## src/rtl/uart_byte_tx.sv

```systemverilog
// uart_byte_tx: single-byte UART transmitter (8N1 or 8N2).
// A write accepted in IDLE latches the byte, then the frame is shifted out
// as start bit, eight data bits LSB first, and STOP_BITS stop bits, each bit
// held for CLK_DIV clock cycles. Writes that arrive mid-frame are dropped and
// flagged with a one-cycle write_drop pulse.
module uart_byte_tx #(
    parameter int CLK_DIV   = 434,
    parameter int STOP_BITS = 1
) (
    input  logic       clk,
    input  logic       reset,
    input  logic [7:0] write_data,
    input  logic       write_en,
    output logic       tx_busy,
    output logic       uart_tx,
    output logic       tx_done,
    output logic       write_drop
);

    localparam int CNT_W = (CLK_DIV > 1) ? $clog2(CLK_DIV) : 1;
    localparam logic [CNT_W-1:0] CNT_LAST = CNT_W'(CLK_DIV - 1);
    localparam logic LAST_STOP = (STOP_BITS == 2);

    typedef enum logic [1:0] {
        IDLE  = 2'd0,
        START = 2'd1,
        DATA  = 2'd2,
        STOP  = 2'd3
    } state_t;

    state_t           r_state;
    state_t           w_nextState;
    logic [CNT_W-1:0] r_baudCnt;
    logic [2:0]       r_bitIdx;
    logic             r_stopIdx;
    logic [7:0]       r_shift;
    logic             r_tx;
    logic             r_done;
    logic             r_drop;
    logic             w_bitEnd;
    logic             w_accept;
    logic             w_busy;

    assign w_bitEnd = (r_baudCnt == CNT_LAST);

    // State register: reset aborts any frame and returns straight to IDLE.
    always_ff @(posedge clk or posedge reset) begin
        if (reset) begin
            r_state <= IDLE;
        end else begin
            r_state <= w_nextState;
        end
    end

    // Next-state logic: each non-idle state advances on a bit boundary.
    always_comb begin
        w_nextState = r_state;
        case (r_state)
            IDLE:    if (write_en) w_nextState = START;
            START:   if (w_bitEnd) w_nextState = DATA;
            DATA:    if (w_bitEnd && (r_bitIdx == 3'd7)) w_nextState = STOP;
            STOP:    if (w_bitEnd && (r_stopIdx == LAST_STOP)) w_nextState = IDLE;
            default: w_nextState = IDLE;
        endcase
    end

    // Output decode: busy is any non-idle state, a write is taken only in IDLE.
    always_comb begin
        w_busy   = (r_state != IDLE);
        w_accept = (r_state == IDLE) && write_en;
    end

    // Datapath: baud counter, bit/stop indices, shift register and the
    // registered serial line plus the one-cycle done/drop pulses.
    always_ff @(posedge clk or posedge reset) begin
        if (reset) begin
            r_baudCnt <= '0;
            r_bitIdx  <= 3'd0;
            r_stopIdx <= 1'b0;
            r_shift   <= 8'h00;
            r_tx      <= 1'b1;
            r_done    <= 1'b0;
            r_drop    <= 1'b0;
        end else begin
            r_done <= 1'b0;
            r_drop <= write_en && w_busy;
            if (r_state == IDLE) begin
                r_baudCnt <= '0;
            end else if (w_bitEnd) begin
                r_baudCnt <= '0;
            end else begin
                r_baudCnt <= r_baudCnt + CNT_W'(1);
            end
            case (r_state)
                IDLE: begin
                    if (w_accept) begin
                        r_shift   <= write_data;
                        r_tx      <= 1'b0;
                        r_bitIdx  <= 3'd0;
                        r_stopIdx <= 1'b0;
                    end
                end
                START: begin
                    if (w_bitEnd) begin
                        r_tx    <= r_shift[0];
                        r_shift <= {1'b0, r_shift[7:1]};
                    end
                end
                DATA: begin
                    if (w_bitEnd) begin
                        r_bitIdx <= r_bitIdx + 3'd1;
                        if (r_bitIdx == 3'd7) begin
                            r_tx <= 1'b1;
                        end else begin
                            r_tx    <= r_shift[0];
                            r_shift <= {1'b0, r_shift[7:1]};
                        end
                    end
                end
                STOP: begin
                    if (w_bitEnd) begin
                        if (r_stopIdx == LAST_STOP) begin
                            r_stopIdx <= 1'b0;
                            r_done    <= 1'b1;
                        end else begin
                            r_stopIdx <= r_stopIdx + 1'b1;
                        end
                    end
                end
                default: r_tx <= 1'b1;
            endcase
        end
    end

    assign tx_busy    = w_busy;
    assign uart_tx    = r_tx;
    assign tx_done    = r_done;
    assign write_drop = r_drop;

endmodule

```

## config.mk

```make
export PLATFORM = asap7
export DESIGN_NAME = uart_byte_tx
export DESIGN_NICKNAME = d
export VERILOG_FILES = /design/src/rtl/uart_byte_tx.sv
export SDC_FILE = /design/constraint.sdc
export NUM_CORES = 1
export LEC_CHECK = 0
export ABC_AREA = 0
export CORE_ASPECT_RATIO = 0.8
export CORE_MARGIN = 1
export CORE_UTILIZATION = 50
export CORNER = TC
export DETAILED_ROUTE_END_ITERATION = 7
export DONT_BUFFER_PORTS = 1
export GPL_TIMING_DRIVEN = 0
export HOLD_SLACK_MARGIN = 8.0
export PLACE_DENSITY = 0.74
export SLEW_MARGIN = 15
export SYNTH_ARGS = -nofsm -noshare
export SYNTH_HDL_FRONTEND = slang
export SYNTH_SLANG_ARGS = --single-unit
```

## constraint.sdc

```tcl
# times in ps, capacitances in fF
create_clock -name clk -period 340 [get_ports clk]
set_input_delay 85 -clock clk [delete_from_list [all_inputs] [get_ports clk]]
set_output_delay 85 -clock clk [all_outputs]
set_load 2 [all_outputs]
```

## asap7_excerpts/config.mk

```make
# Excerpt of asap7/config.mk
# A value set with ?= is a default, which the design's own settings replace.
export DONT_USE_CELLS          = *x1p*_ASAP7* *xp*_ASAP7*
export DONT_USE_CELLS          += SDF* ICG*
export PLACE_DENSITY ?= 0.60
export MIN_ROUTING_LAYER       ?= M2
export MIN_CLK_ROUTING_LAYER   ?= M4
export MAX_ROUTING_LAYER       ?= M7
```

## asap7_excerpts/tech.lef

```lef
# Excerpt of asap7/lef/asap7_tech_1x_201209.lef
LAYER M1
  TYPE ROUTING ;
  DIRECTION VERTICAL ;
  PITCH 0.036 ;
  WIDTH 0.018 ;
END M1
LAYER M2
  TYPE ROUTING ;
  DIRECTION HORIZONTAL ;
  WIDTH 0.018 ;
  PITCH 0.045 0.036 ;
END M2
LAYER M3
  TYPE ROUTING ;
  DIRECTION VERTICAL ;
  PITCH 0.036 ;
  WIDTH 0.018 ;
END M3
LAYER M4
  TYPE ROUTING ;
  DIRECTION HORIZONTAL ;
  PITCH 0.048 ;
  WIDTH 0.024 ;
END M4
LAYER M5
  TYPE ROUTING ;
  DIRECTION VERTICAL ;
  PITCH 0.048 ;
  WIDTH 0.024 ;
END M5
LAYER M6
  TYPE ROUTING ;
  DIRECTION HORIZONTAL ;
  PITCH 0.064 ;
  WIDTH 0.032 ;
END M6
LAYER M7
  TYPE ROUTING ;
  DIRECTION VERTICAL ;
  PITCH 0.064 ;
  WIDTH 0.032 ;
  TYPE ROUTING ;
  DIRECTION VERTICAL ;
END M7
# Excerpt of asap7/lef/asap7sc7p5t_28_R_1x_220121a.lef
SITE asap7sc7p5t
  CLASS CORE ;
  SIZE 0.054 BY 0.270 ;
END asap7sc7p5t
```

## asap7_excerpts/setRC.tcl

```tcl
# Excerpt of asap7/setRC.tcl
# kohm/um and fF/um, for estimates until the routed wires are extracted.
set_layer_rc -layer M2 -resistance 4.62311E-02 -capacitance 1.84542E-01
set_layer_rc -layer M3 -resistance 3.63251E-02 -capacitance 1.53955E-01
set_layer_rc -layer M4 -resistance 2.03083E-02 -capacitance 1.89434E-01
set_layer_rc -layer M5 -resistance 1.93005E-02 -capacitance 1.71593E-01
set_layer_rc -layer M6 -resistance 1.18619E-02 -capacitance 1.76146E-01
set_layer_rc -layer M7 -resistance 1.25311E-02 -capacitance 1.47030E-01
set_wire_rc -signal -resistance 3.23151E-02 -capacitance 1.73323E-01
set_wire_rc -clock -resistance 5.13971E-02 -capacitance 1.44549E-01
```

## asap7_excerpts/cells.lib

```liberty
/* An excerpt, not the whole library; the values are those that the flow read. It holds, for a
   selection of cell families, the type with the most instances after synthesis of run 1. It also
   covers part of the worst setup path after synthesis of run 1. Delay tables are given for some
   arcs of that path, cut to the rows and columns near its slews and loads. Of an arc's conditions,
   only those that set its delay on the path are kept. All files have the units and conditions of
   the first. Other cells, attributes and tables are omitted. */
/* asap7/lib/NLDM/asap7sc7p5t_INVBUF_RVT_TT_nldm_220122.lib.gz */
library (asap7sc7p5t_INVBUF_RVT_TT_nldm_211120) {
  delay_model : table_lookup;
  capacitive_load_unit (1,ff);
  leakage_power_unit : "1pW";
  time_unit : "1ps";
  voltage_unit : "1V";
  nom_temperature : 25;
  nom_voltage : 0.7;
  operating_conditions (PVT_0P7V_25C) {
    process : 1;
    temperature : 25;
    voltage : 0.7;
  }
  lu_table_template (delay_template_7x7_x1) {
    variable_1 : input_net_transition;
    variable_2 : total_output_net_capacitance;
  }
  cell (BUFx2_ASAP7_75t_R) {
    area : 0.0729;
    pin (Y) {
      direction : output;
      function : "A";
      timing () {
        related_pin : "A";
        timing_sense : positive_unate;
        timing_type : combinational;
        cell_fall (delay_template_7x7_x1) {
          index_1 ("40, 80");
          index_2 ("2.88, 5.76, 11.52");
          values ( \
            "33.4216, 38.7057, 48.4234", \
            "42.5447, 48.1008, 57.9234" \
          );
        }
      }
    }
    pin (A) {
      direction : input;
      capacitance : 0.534279;
    }
  }
  cell (INVx1_ASAP7_75t_R) {
    area : 0.04374;
    leakage_power () {
      value : 51.1588;
    }
    pin (Y) {
      direction : output;
      function : "!A";
    }
    pin (A) {
      direction : input;
      capacitance : 0.619928;
    }
  }
}
/* asap7/lib/NLDM/asap7sc7p5t_OA_RVT_TT_nldm_211120.lib.gz */
library (asap7sc7p5t_OA_RVT_TT_nldm_211120) {
  lu_table_template (delay_template_7x7_x1) {
    variable_1 : input_net_transition;
    variable_2 : total_output_net_capacitance;
  }
  cell (OA21x2_ASAP7_75t_R) {
    area : 0.10206;
    pin (Y) {
      direction : output;
      function : "(A1 * B) + (A2 * B)";
      timing () {
        related_pin : "B";
        timing_sense : positive_unate;
        timing_type : combinational;
        when : "(A1 * !A2)";
        cell_rise (delay_template_7x7_x1) {
          index_1 ("10, 20, 40");
          index_2 ("1.44, 2.88");
          values ( \
            "22.9436, 26.6196", \
            "25.2324, 28.9025", \
            "29.2952, 33.0099" \
          );
        }
      }
    }
    pin (A1) {
      direction : input;
      capacitance : 0.554684;
    }
    pin (A2) {
      direction : input;
      capacitance : 0.584891;
    }
    pin (B) {
      direction : input;
      capacitance : 0.572654;
    }
  }
}
/* asap7/lib/NLDM/asap7sc7p5t_SEQ_RVT_TT_nldm_220123.lib */
library (asap7sc7p5t_SEQ_RVT_TT_nldm_220123) {
  lu_table_template (delay_template_7x7) {
    variable_1 : input_net_transition;
    variable_2 : total_output_net_capacitance;
  }
  cell (DFFASRHQNx1_ASAP7_75t_R) {
    area : 0.37908;
    leakage_power () {
      value : 288.555;
    }
    pin (QN) {
      direction : output;
      function : "IQN";
      timing () {
        related_pin : "CLK";
        timing_sense : non_unate;
        timing_type : rising_edge;
        cell_fall (delay_template_7x7) {
          index_1 ("5, 10, 20");
          index_2 ("2.88, 5.76, 11.52");
          values ( \
            "67.2161, 80.6453, 102.26", \
            "68.9454, 82.3745, 103.994", \
            "72.3062, 85.7377, 107.359" \
          );
        }
      }
    }
    pin (CLK) {
      direction : input;
      capacitance : 0.462899;
    }
    pin (D) {
      direction : input;
      capacitance : 0.561679;
    }
    pin (RESETN) {
      direction : input;
      capacitance : 0.73979;
    }
    pin (SETN) {
      direction : input;
      capacitance : 1.07945;
    }
    ff (IQN,IQNN) {
      clear : "!SETN";
      clocked_on : "CLK";
      next_state : "!D";
      preset : "!RESETN";
    }
  }
}
/* asap7/lib/NLDM/asap7sc7p5t_SIMPLE_RVT_TT_nldm_211120.lib.gz */
library (asap7sc7p5t_SIMPLE_RVT_TT_nldm_211120) {
  lu_table_template (delay_template_7x7_x1) {
    variable_1 : input_net_transition;
    variable_2 : total_output_net_capacitance;
  }
  cell (AND4x1_ASAP7_75t_R) {
    area : 0.10206;
    pin (Y) {
      direction : output;
      function : "(A * B * C * D)";
      timing () {
        related_pin : "D";
        timing_sense : positive_unate;
        timing_type : combinational;
        cell_rise (delay_template_7x7_x1) {
          index_1 ("5, 10, 20, 40");
          index_2 ("0.72, 1.44");
          values ( \
            "29.5886, 33.749", \
            "30.4969, 34.6569", \
            "32.0554, 36.2086", \
            "34.6562, 38.8643" \
          );
        }
      }
    }
    pin (A) {
      direction : input;
      capacitance : 0.59462;
    }
    pin (B) {
      direction : input;
      capacitance : 0.552521;
    }
    pin (C) {
      direction : input;
      capacitance : 0.549304;
    }
    pin (D) {
      direction : input;
      capacitance : 0.567779;
    }
  }
  cell (NAND2x1_ASAP7_75t_R) {
    area : 0.08748;
    leakage_power () {
      value : 91.2355;
    }
    pin (Y) {
      direction : output;
      function : "(!A) + (!B)";
    }
    pin (A) {
      direction : input;
      capacitance : 0.990183;
    }
    pin (B) {
      direction : input;
      capacitance : 0.990331;
    }
  }
  cell (NOR2x1_ASAP7_75t_R) {
    area : 0.08748;
    leakage_power () {
      value : 82.0628;
    }
    pin (Y) {
      direction : output;
      function : "(!A * !B)";
    }
    pin (A) {
      direction : input;
      capacitance : 1.00136;
    }
    pin (B) {
      direction : input;
      capacitance : 1.01718;
    }
  }
}
```

Cells and area after synthesis of run 1, for the excerpt's cell types
{"cell": "DFFASRHQNx1", "count": 25, "total_area_um2": 9.477}
{"cell": "NAND2x1", "count": 23, "total_area_um2": 2.012}
{"cell": "INVx1", "count": 15, "total_area_um2": 0.656}
{"cell": "NOR2x1", "count": 14, "total_area_um2": 1.225}
{"cell": "BUFx2", "count": 5, "total_area_um2": 0.364}
{"cell": "OA21x2", "count": 3, "total_area_um2": 0.306}
{"cell": "AND4x1", "count": 2, "total_area_um2": 0.204}
{"cell": "types not in the excerpt (23)", "count": 86, "total_area_um2": 9.112}
{"cell": "all cells", "count": 173, "total_area_um2": 23.357}

Worst setup path after synthesis of run 1, arc by arc
OpenSTA, ideal clock, no wires.
{"block": "synth_launch", "kind": "reg2reg", "launch_clk_at_ps": 0.0}
{"cell": "DFFASRHQNx1", "pins": "CLK -> QN", "edges": "rise -> fall", "input_slew_ps": 0.0, "fanout": 5, "load_cap_fF": 4.52, "arc_delay_ps": 73.1, "t_out_ps": 73.1}
{"cell": "BUFx2", "pins": "A -> Y", "edges": "fall -> fall", "input_slew_ps": 48.6, "fanout": 10, "load_cap_fF": 8.06, "arc_delay_ps": 44.6, "t_out_ps": 117.8}
{"cell": "XOR2x2", "pins": "A -> Y", "edges": "fall -> rise", "input_slew_ps": 31.9, "fanout": 2, "load_cap_fF": 1.09, "arc_delay_ps": 39.2, "t_out_ps": 157.0}
{"cell": "AND4x1", "pins": "D -> Y", "edges": "rise -> rise", "input_slew_ps": 11.6, "fanout": 1, "load_cap_fF": 0.48, "arc_delay_ps": 29.4, "t_out_ps": 186.4}
{"cell": "AO221x1", "pins": "B2 -> Y", "edges": "rise -> rise", "input_slew_ps": 13.4, "fanout": 1, "load_cap_fF": 0.57, "arc_delay_ps": 24.0, "t_out_ps": 210.4}
{"cell": "OA21x2", "pins": "B -> Y", "edges": "rise -> rise", "input_slew_ps": 12.4, "fanout": 1, "load_cap_fF": 0.56, "arc_delay_ps": 21.3, "t_out_ps": 231.7}
{"block": "synth_path_end", "arrival_ps": 231.7, "required_time_ps": 321.2, "setup_slack_ps": 89.5}

==> metrics.yaml, run 1 <==
fillCellCount: 237
cp_data_required_time_ps: 255
via_per_inst: 6.59
outcome: "completed"
path_clk_slew_ps: 41
crit_fanout: 10
cp.arrival_ps: 235
synth_cell_types: 30
syn-cell-area_sq_um: 23.4
hold_path_class: "input pin to flop"
synthFlopType: "DFFASRHQNx1"
numCtsBuffers: 3
yosys-top-cells-area: "DFFASRHQNx1 41%, NAND2x1 8.6%, NOR2x1 5.2%"
hold_viol: 0
min_period_over_period: 0.942
multiInputGateArea_sq_um: 11.9
clk_latency_ps: 50
cts_resized: 0
hpwl_um: 301
htree_levels: 1
cts-root-buf: "BUFx2"
yosys.area.top_type: "DFFASRHQNx1"
rsz0062_at_grt: "false"
slew_headroom: 0.330
drv_slew: 0
finalPower_mw: 0.104
ios: 15
cts_tree: "done"
synth_warnings: 1
seqCellArea_sq_um: 9.48
crit_path_end_kind: "output port"
die_height_um: 8.11
share_seq_of_total_power: 0.499
layout_min_cycle_time_ps: 320
ys_seq_area_frac: 0.406
hold_buffers: 0
cts_sinks: 25
postCtsSetupBuffers: 0
grtUsageTotal: 0.0695
holdPathStages: 1
antenna_cells: 0
drtAntennaViolNets: 0
final_net_count: 213
overflow: 0
first_pass_iters: 3
die_w_um: 9.64
die_area_sq_um: 78.2
port_buffers: 0
yosysMostFrequentCell: "DFFASRHQNx1"
switching_share: 0.292
via_count: 1615
hold_slack_ps: 30.2
grt_start_max_net_pins: 26
clkPwrFrac: 0.457
area_growth_pct: 11.8
grt_pass1_wl_um: 698
netlist_instances: 173
tns_ps: 0
rows: 22
final-setup-viol-count: 0
clk_path_buf_depth: 2
p_switching_mw: 0.0303
cp-start-kind: "flop"
synth_area_per_cell_sq_um: 0.135
p_int_mw: 0.0737
pwr_density_cell_nw_per_um2: 3980
leakage_nw: 23.3
crit_type: "flop to output port"
max-cap-violations: 0
ys_ff_latch: 25
synthArstFlopShare: 1.00
gp_congestion: 0.554
ir_drop_mv: 1.63
worst_pin_slew_ps: 215
synth_common_cells: "25 x DFFASRHQNx1, 23 x NAND2x1, 15 x INVx1, 14 x NOR2x1, 14 x OR3x1"
core_area_sq_um: 45.2
start_util: 0.516
drive_above_1_share: 0.234
p_comb_frac: 0.043
synth_top_area_share: 0.406
grt_pass1_vias: 1524
wl_per_cell_um: 1.68
r2r_cells: 5
fmax_mhz: 3120
drt_iter0_drc: 39
finClkSkew_ps: 5.24
drc: 0
routed_wl_um: 411
-- layout make-up --
type,count,share of cell area
buffer,11,0.0463
clock buffer,4,0.0162
inverter,16,0.0274
multi-input combinational,120,0.456
sequential,25,0.363
tap,44,0.0491
tie,25,0.0419
-- logic make-up (layout without fill, tap and decap cells) --
logic type,Yosys count,in the layout,synth area share
xor+xnor,5,5,0.0350
flops,25,25,0.406
buf+inv,27,31,0.0824
compound gates,29,29,0.142
simple gates,86,86,0.333
other cells,1,25,0.00187
-- cell usage in the layout (no fill, tap or decap) --
cell / n
AO21x1: 10
BUFx2: 8
AOI221x1: 1
OAI22x1: 1
OR2x2: 2
OR4x1: 2
AND3x1: 10
AO221x1: 5
BUFx10: 1
OA211x2: 8
NOR2x1: 14
BUFx12f: 1
XNOR2x1: 1
BUFx6f: 2
AND2x4: 1
OR5x1: 2
OR3x1: 14
INVx2: 1
AND5x1: 3
BUFx3: 2
XNOR2x2: 2
NAND2x1: 23
AND4x1: 2
XOR2x2: 2
OA21x2: 3
TIEHIx1: 25
INVx1: 15
AND2x2: 13
BUFx4f: 1
DFFASRHQNx1: 25
OAI21x1: 1
-- final timing paths --
path	start	endpoint	slack (ps)
worst min register to register	r_baudCnt[7]$_DFF_PP0_	r_baudCnt[7]$_DFF_PP0_	77
worst max register to register	r_baudCnt[4]$_DFF_PP0_	uart_tx$_DFFE_PP1P_	69
min in group asynchronous	reset	r_baudCnt[0]$_DFF_PP0_	65
worst max-delay path	r_state[1]$_DFFE_PP0P_	tx_busy	20
max in group asynchronous	reset	uart_tx$_DFFE_PP1P_	192
worst min-delay path	write_en	write_drop$_DFF_PP0_	30
-- power by group through the flow --
| stage | clock (mW) | sequential, mW | combinational [mW] |
|---|---|---|---|
| floorplan | 0 | 0.0540 | 0.00401 |
| CTS | 0.0483 | 0.0519 | 0.00441 |
| detailed placement | 0 | 0.0540 | 0.00439 |
| global route | 0.0502 | 0.0519 | 0.00491 |
| global placement | 0 | 0.0540 | 0.00436 |
| finish | 0.0476 | 0.0519 | 0.00451 |
-- worst max-delay path, cell delays in order, from the launching register on --
cell and delay, ps:
DFFASRHQNx1 88, AND2x4 36, INVx2 20, BUFx3 37
-- layer usage --
| layer | vias to the layer above | GRT usage | routed length [um] |
|---|---|---|---|
| M1 | 616 | - | - |
| M2 | 900 | 0.157 | 153 |
| M3 | 87 | 0.144 | 211 |
| M4 | 12 | 0.0232 | 36 |
| M5 | 0 | 0.0141 | 10 |
| M6 | 0 | 0 | 0 |
| M7 | - | 0 | 0 |
-- through the flow --
step / instance area, sq um / setup WS, ps / cells / utilization
floorplan: 24.4 / 89.5 / 197 / -
global placement: 25.7 / 78.9 / 241 / 0.568
detailed placement: 25.7 / 75.8 / 241 / 0.568
CTS: 26.1 / 20.5 / 245 / 0.577
global route: 26.1 / 11.2 / 245 / 0.577
finish: 26.1 / 19.9 / 245 / 0.577
-- registers in the layout, indices dropped and copies added (netlist names) --
register / cells
r_baudCnt: 9
r_state: 2
write_drop: 1
r_bitIdx: 3
r_shift: 8
uart_tx: 1
tx_done: 1
No activity file was read; power rests on OpenSTA's default activity.
==> run 2, diff against run 1 <==
CORE_ASPECT_RATIO = 1.75   (was 0.8)
CTS_BUF_LIST = BUFx4_ASAP7_75t_R   (was unset)
==> run 2 against run 1 <==
  * Critical path depth is the same
  * Count of clock-buffer cells in the layout is the same
  * Clock power decreased by 4%
==> metrics.yaml, run 2 (same netlist as run 1, synthesis figures left out) <==
core_area_sq_um: 45.7
numCtsBuffers: 3
grtUsageTotal: 0.0667
share_seq_of_total_power: 0.509
ios: 15
slew_headroom: 0.324
via_per_inst: 5.94
wl_per_cell_um: 1.58
antenna_cells: 0
path_clk_slew_ps: 24
hold_path_class: "input pin to flop"
die_w_um: 7.17
switching_share: 0.281
clkPwrFrac: 0.447
hpwl_um: 323
rsz0062_at_grt: "false"
cts-root-buf: "BUFx4"
clk_latency_ps: 53
place_inst: 263
area_growth_pct: 14.5
finalPower_mw: 0.103
layout_min_cycle_time_ps: 318
path_cells: "AND2x4 > INVx2 > BUFx3"
start_util: 0.511
routed_wl_um: 423
via_count: 1586
rows: 33
hold_buffers: 0
die_area_sq_um: 79.1
grt_pass1_wl_um: 684
tns_ps: 0
clk_path_buf_depth: 2
dr_wl_m4_um: 26
pwr_density_cell_nw_per_um2: 3840
cts_tree: "done"
leakage_nw: 23.3
top_layer: "M5"
drt_iter0_drc: 51
port_buffers: 0
fillCellCount: 253
drtAntennaViolNets: 0
grt_pass1_vias: 1620
postCtsSetupBuffers: 0
final-setup-viol-count: 0
setup_slack_ps: 21.5
p_int_mw: 0.0738
critPathSlowestCell: "DFFASRHQNx1"
cp-start-kind: "flop"
cp.arrival_ps: 233
htree_levels: 1
finClkSkew_ps: 3.10
wl_m3_um: 249
cts_sinks: 25
place_ws_ps: 76.5
final_net_count: 213
p_comb_frac: 0.044
top_register: "r_baudCnt"
hold_viol: 0
max-cap-violations: 0
gp_congestion: 0.519
m2_length_um: 134
min_period_over_period: 0.937
die_height_um: 11.0
drv_slew: 0
grt_start_max_net_pins: 26
fmax_mhz: 3140
crit_path_end_kind: "output port"
final_cells: 267
drc: 0
first_pass_iters: 2
place_area_sq_um: 26.3
fin_area_sq_um: 26.7
worst_pin_slew_ps: 216
p_switching_mw: 0.0288
ir_drop_mv: 2.68
cp_data_required_time_ps: 255
outcome: "completed"
largest_reg_flops: 9
slowest_delay_ps: 84
cts_resized: 0
overflow: 0
largestRegisters: "r_baudCnt: 9 flops, r_shift: 8 flops, r_bitIdx: 3 flops"
crit_type: "flop to output port"
crit_fanout: 10
drive_above_1_share: 0.234
final_cell_mix: "25 x DFFASRHQNx1, 25 x TIEHIx1, 23 x NAND2x1, 15 x INVx1"
==> run 2: worst paths after layout <==
| path | start | end | slack, ps | depth (start not counted) |
|---|---|---|---|---|
| worst max-delay path | r_state[1]$_DFFE_PP0P_ | tx_busy | 22 | 3 |
| worst min-delay path | write_en | write_drop$_DFF_PP0_ | 33 | 1 |
| worst max register to register | r_baudCnt[4]$_DFF_PP0_ | uart_tx$_DFFE_PP1P_ | 71 | 5 |
| worst min register to register | r_baudCnt[7]$_DFF_PP0_ | r_baudCnt[7]$_DFF_PP0_ | 78 | 2 |
| max in group asynchronous | reset | uart_tx$_DFFE_PP1P_ | 188 | 1 |
| min in group asynchronous | reset | r_shift[2]$_DFFE_PP0P_ | 61 | 1 |
==> run 2: worst max-delay path, delay by kind of cell, from the launching register on <==
family        cells  cell delay (ps)
flops             1               84
buf+inv           2               57
simple gates      1               36
==> run 2: area by class of cell <==
type	instances	area (sq um)	share of cell area
tie	25	1.09	0.0409
inverter	16	0.714	0.0267
sequential	25	9.48	0.354
clock buffer	4	0.408	0.0153
tap	66	1.92	0.0720
buffer	11	1.21	0.0453
multi-input combinational	120	11.9	0.445
==> run 2: through the flow <==
step                 util  hold WS [ps]
floorplan               -          74.3
global placement    0.576          78.8
detailed placement  0.576          79.0
CTS                 0.585          32.0
global route        0.585          30.9
finish              0.585          32.5
==> run 2: metal layers <==
metal / track usage / vias to the layer above
M5: 0.0202 / 0
M3: 0.165 / 66
M6: 0 / 0
M7: 0 / -
M2: 0.122 / 894
M1: - / 616
M4: 0.00961 / 10
==> run 2: power by group through the flow <==
stage               combinational, mW  clock [mW]  sequential [mW]
floorplan                     0.00401           0           0.0540
global placement              0.00434           0           0.0540
detailed placement            0.00438           0           0.0540
CTS                           0.00438      0.0466           0.0523
global route                  0.00485      0.0487           0.0522
finish                        0.00450      0.0458           0.0523
==> run 3, diff against run 2 <==
PLACE_DENSITY = 0.68   (was 0.74)
==> run 3 against run 2 <==
  * Clock skew is 0.15 ps higher
  * Die area stayed put
  * Worst hold slack worse by 0.44 ps
  * Cell area stayed put
==> metrics.yaml, run 3 (same netlist as run 1, synthesis figures left out) <==
cp_data_required_time_ps: 255
place_area_sq_um: 26.3
first_pass_iters: 3
path_clk_slew_ps: 26
seqCellArea_sq_um: 9.48
die_height_um: 11.0
largestRegisters: "r_baudCnt: 9 flops, r_shift: 8 flops, r_bitIdx: 3 flops"
via_count: 1614
cts_sinks: 25
final_cell_mix: "25 x DFFASRHQNx1, 25 x TIEHIx1, 23 x NAND2x1, 15 x INVx1"
hold_path_class: "input pin to flop"
pwr_density_cell_nw_per_um2: 3870
largest_reg_flops: 9
hold_slack_ps: 32.1
cp-start-kind: "flop"
die_area_sq_um: 79.1
grt_util_m3: 0.156
drtAntennaViolNets: 0
grt_use_m4: 0.0139
clk_path_buf_depth: 2
grt.busiest_layer: "M3"
crit_fanout: 10
drive_above_1_share: 0.234
drv_slew: 0
drt_iter0_drc: 32
drc: 0
max-cap-violations: 0
fmax_mhz: 3130
port_buffers: 0
multiInputGateArea_sq_um: 11.9
grt_start_max_net_pins: 26
postCtsSetupBuffers: 0
ir_drop_mv: 2.55
rsz0062_at_grt: "false"
clk_latency_ps: 54
crit_type: "flop to output port"
start_util: 0.511
numCtsBuffers: 3
hold_viol: 0
via_per_inst: 6.04
routed_wl_um: 421
gp_congestion: 0.503
grtUsageTotal: 0.0681
core_area_sq_um: 45.7
overflow: 0
m2_usage: 0.136
hpwl_um: 319
antenna_cells: 0
final-setup-viol-count: 0
cts-root-buf: "BUFx4"
layout_min_cycle_time_ps: 320
cts_tree: "done"
fin_area_sq_um: 26.7
rows: 33
min_period_over_period: 0.940
finClkSkew_ps: 3.26
grt_pass1_wl_um: 705
cts_resized: 0
cp.arrival_ps: 235
crit_path_end_kind: "output port"
tns_ps: 0
area_growth_pct: 14.5
die_w_um: 7.17
fillCellCount: 266
slew_headroom: 0.325
leakage_nw: 23.3
hold_buffers: 0
outcome: "completed"
worst_pin_slew_ps: 216
final_net_count: 213
grt_pass1_vias: 1572
wl_per_cell_um: 1.58
htree_levels: 1
ios: 15
top_register: "r_baudCnt"
## run 3: worst paths after layout
| check | start | endpoint | slack, ps | depth (start not counted) |
|---|---|---|---|---|
| setup / recovery | r_state[1]$_DFFE_PP0P_ | tx_busy | 20 | 3 |
| hold / removal | write_en | write_drop$_DFF_PP0_ | 32 | 1 |
| setup reg to reg | r_baudCnt[4]$_DFF_PP0_ | uart_tx$_DFFE_PP1P_ | 69 | 5 |
| hold reg to reg | r_baudCnt[3]$_DFF_PP0_ | r_baudCnt[3]$_DFF_PP0_ | 78 | 2 |
| max in group asynchronous | reset | uart_tx$_DFFE_PP1P_ | 191 | 1 |
| min in group asynchronous | reset | r_shift[1]$_DFFE_PP0P_ | 59 | 1 |
## run 3: stage by stage
stage                     setup slack (ps)  power (mW)  std cells   util
after floorplan                       89.5      0.0580        197      -
after global placement                79.1      0.0583        263  0.576
after detailed placement              75.0      0.0584        263  0.576
after CTS                             19.7       0.104        267  0.585
after global routing                  11.1       0.107        267  0.585
final                                 20.3       0.103        267  0.585
## run 3: worst max-delay path, stage by stage, from the launching register on
cell and delay [ps]:
DFFASRHQNx1 84, AND2x4 36, INVx2 20, BUFx3 38
## run 3: per-layer routing
metal / wire [um] / vias to the layer above
M6: 0 / 0
M4: 27 / 10
M5: 10 / 0
M7: 0 / -
M2: 149 / 917
M1: - / 616
M3: 234 / 71
## run 3: cell type report
type | count | share of cell area
multi-input combinational | 120 | 0.445
buffer | 11 | 0.0453
clock buffer | 4 | 0.0153
tie | 25 | 0.0409
inverter | 16 | 0.0267
sequential | 25 | 0.354
tap | 66 | 0.0720
## run 3: power by group
group          leakage (nW)  switching [mW]  internal (mW)
Combinational          19.0         0.00415       0.000312
Sequential             3.83       0.0000521         0.0522
Clock                 0.477          0.0254         0.0213
Total                  23.3          0.0296         0.0738
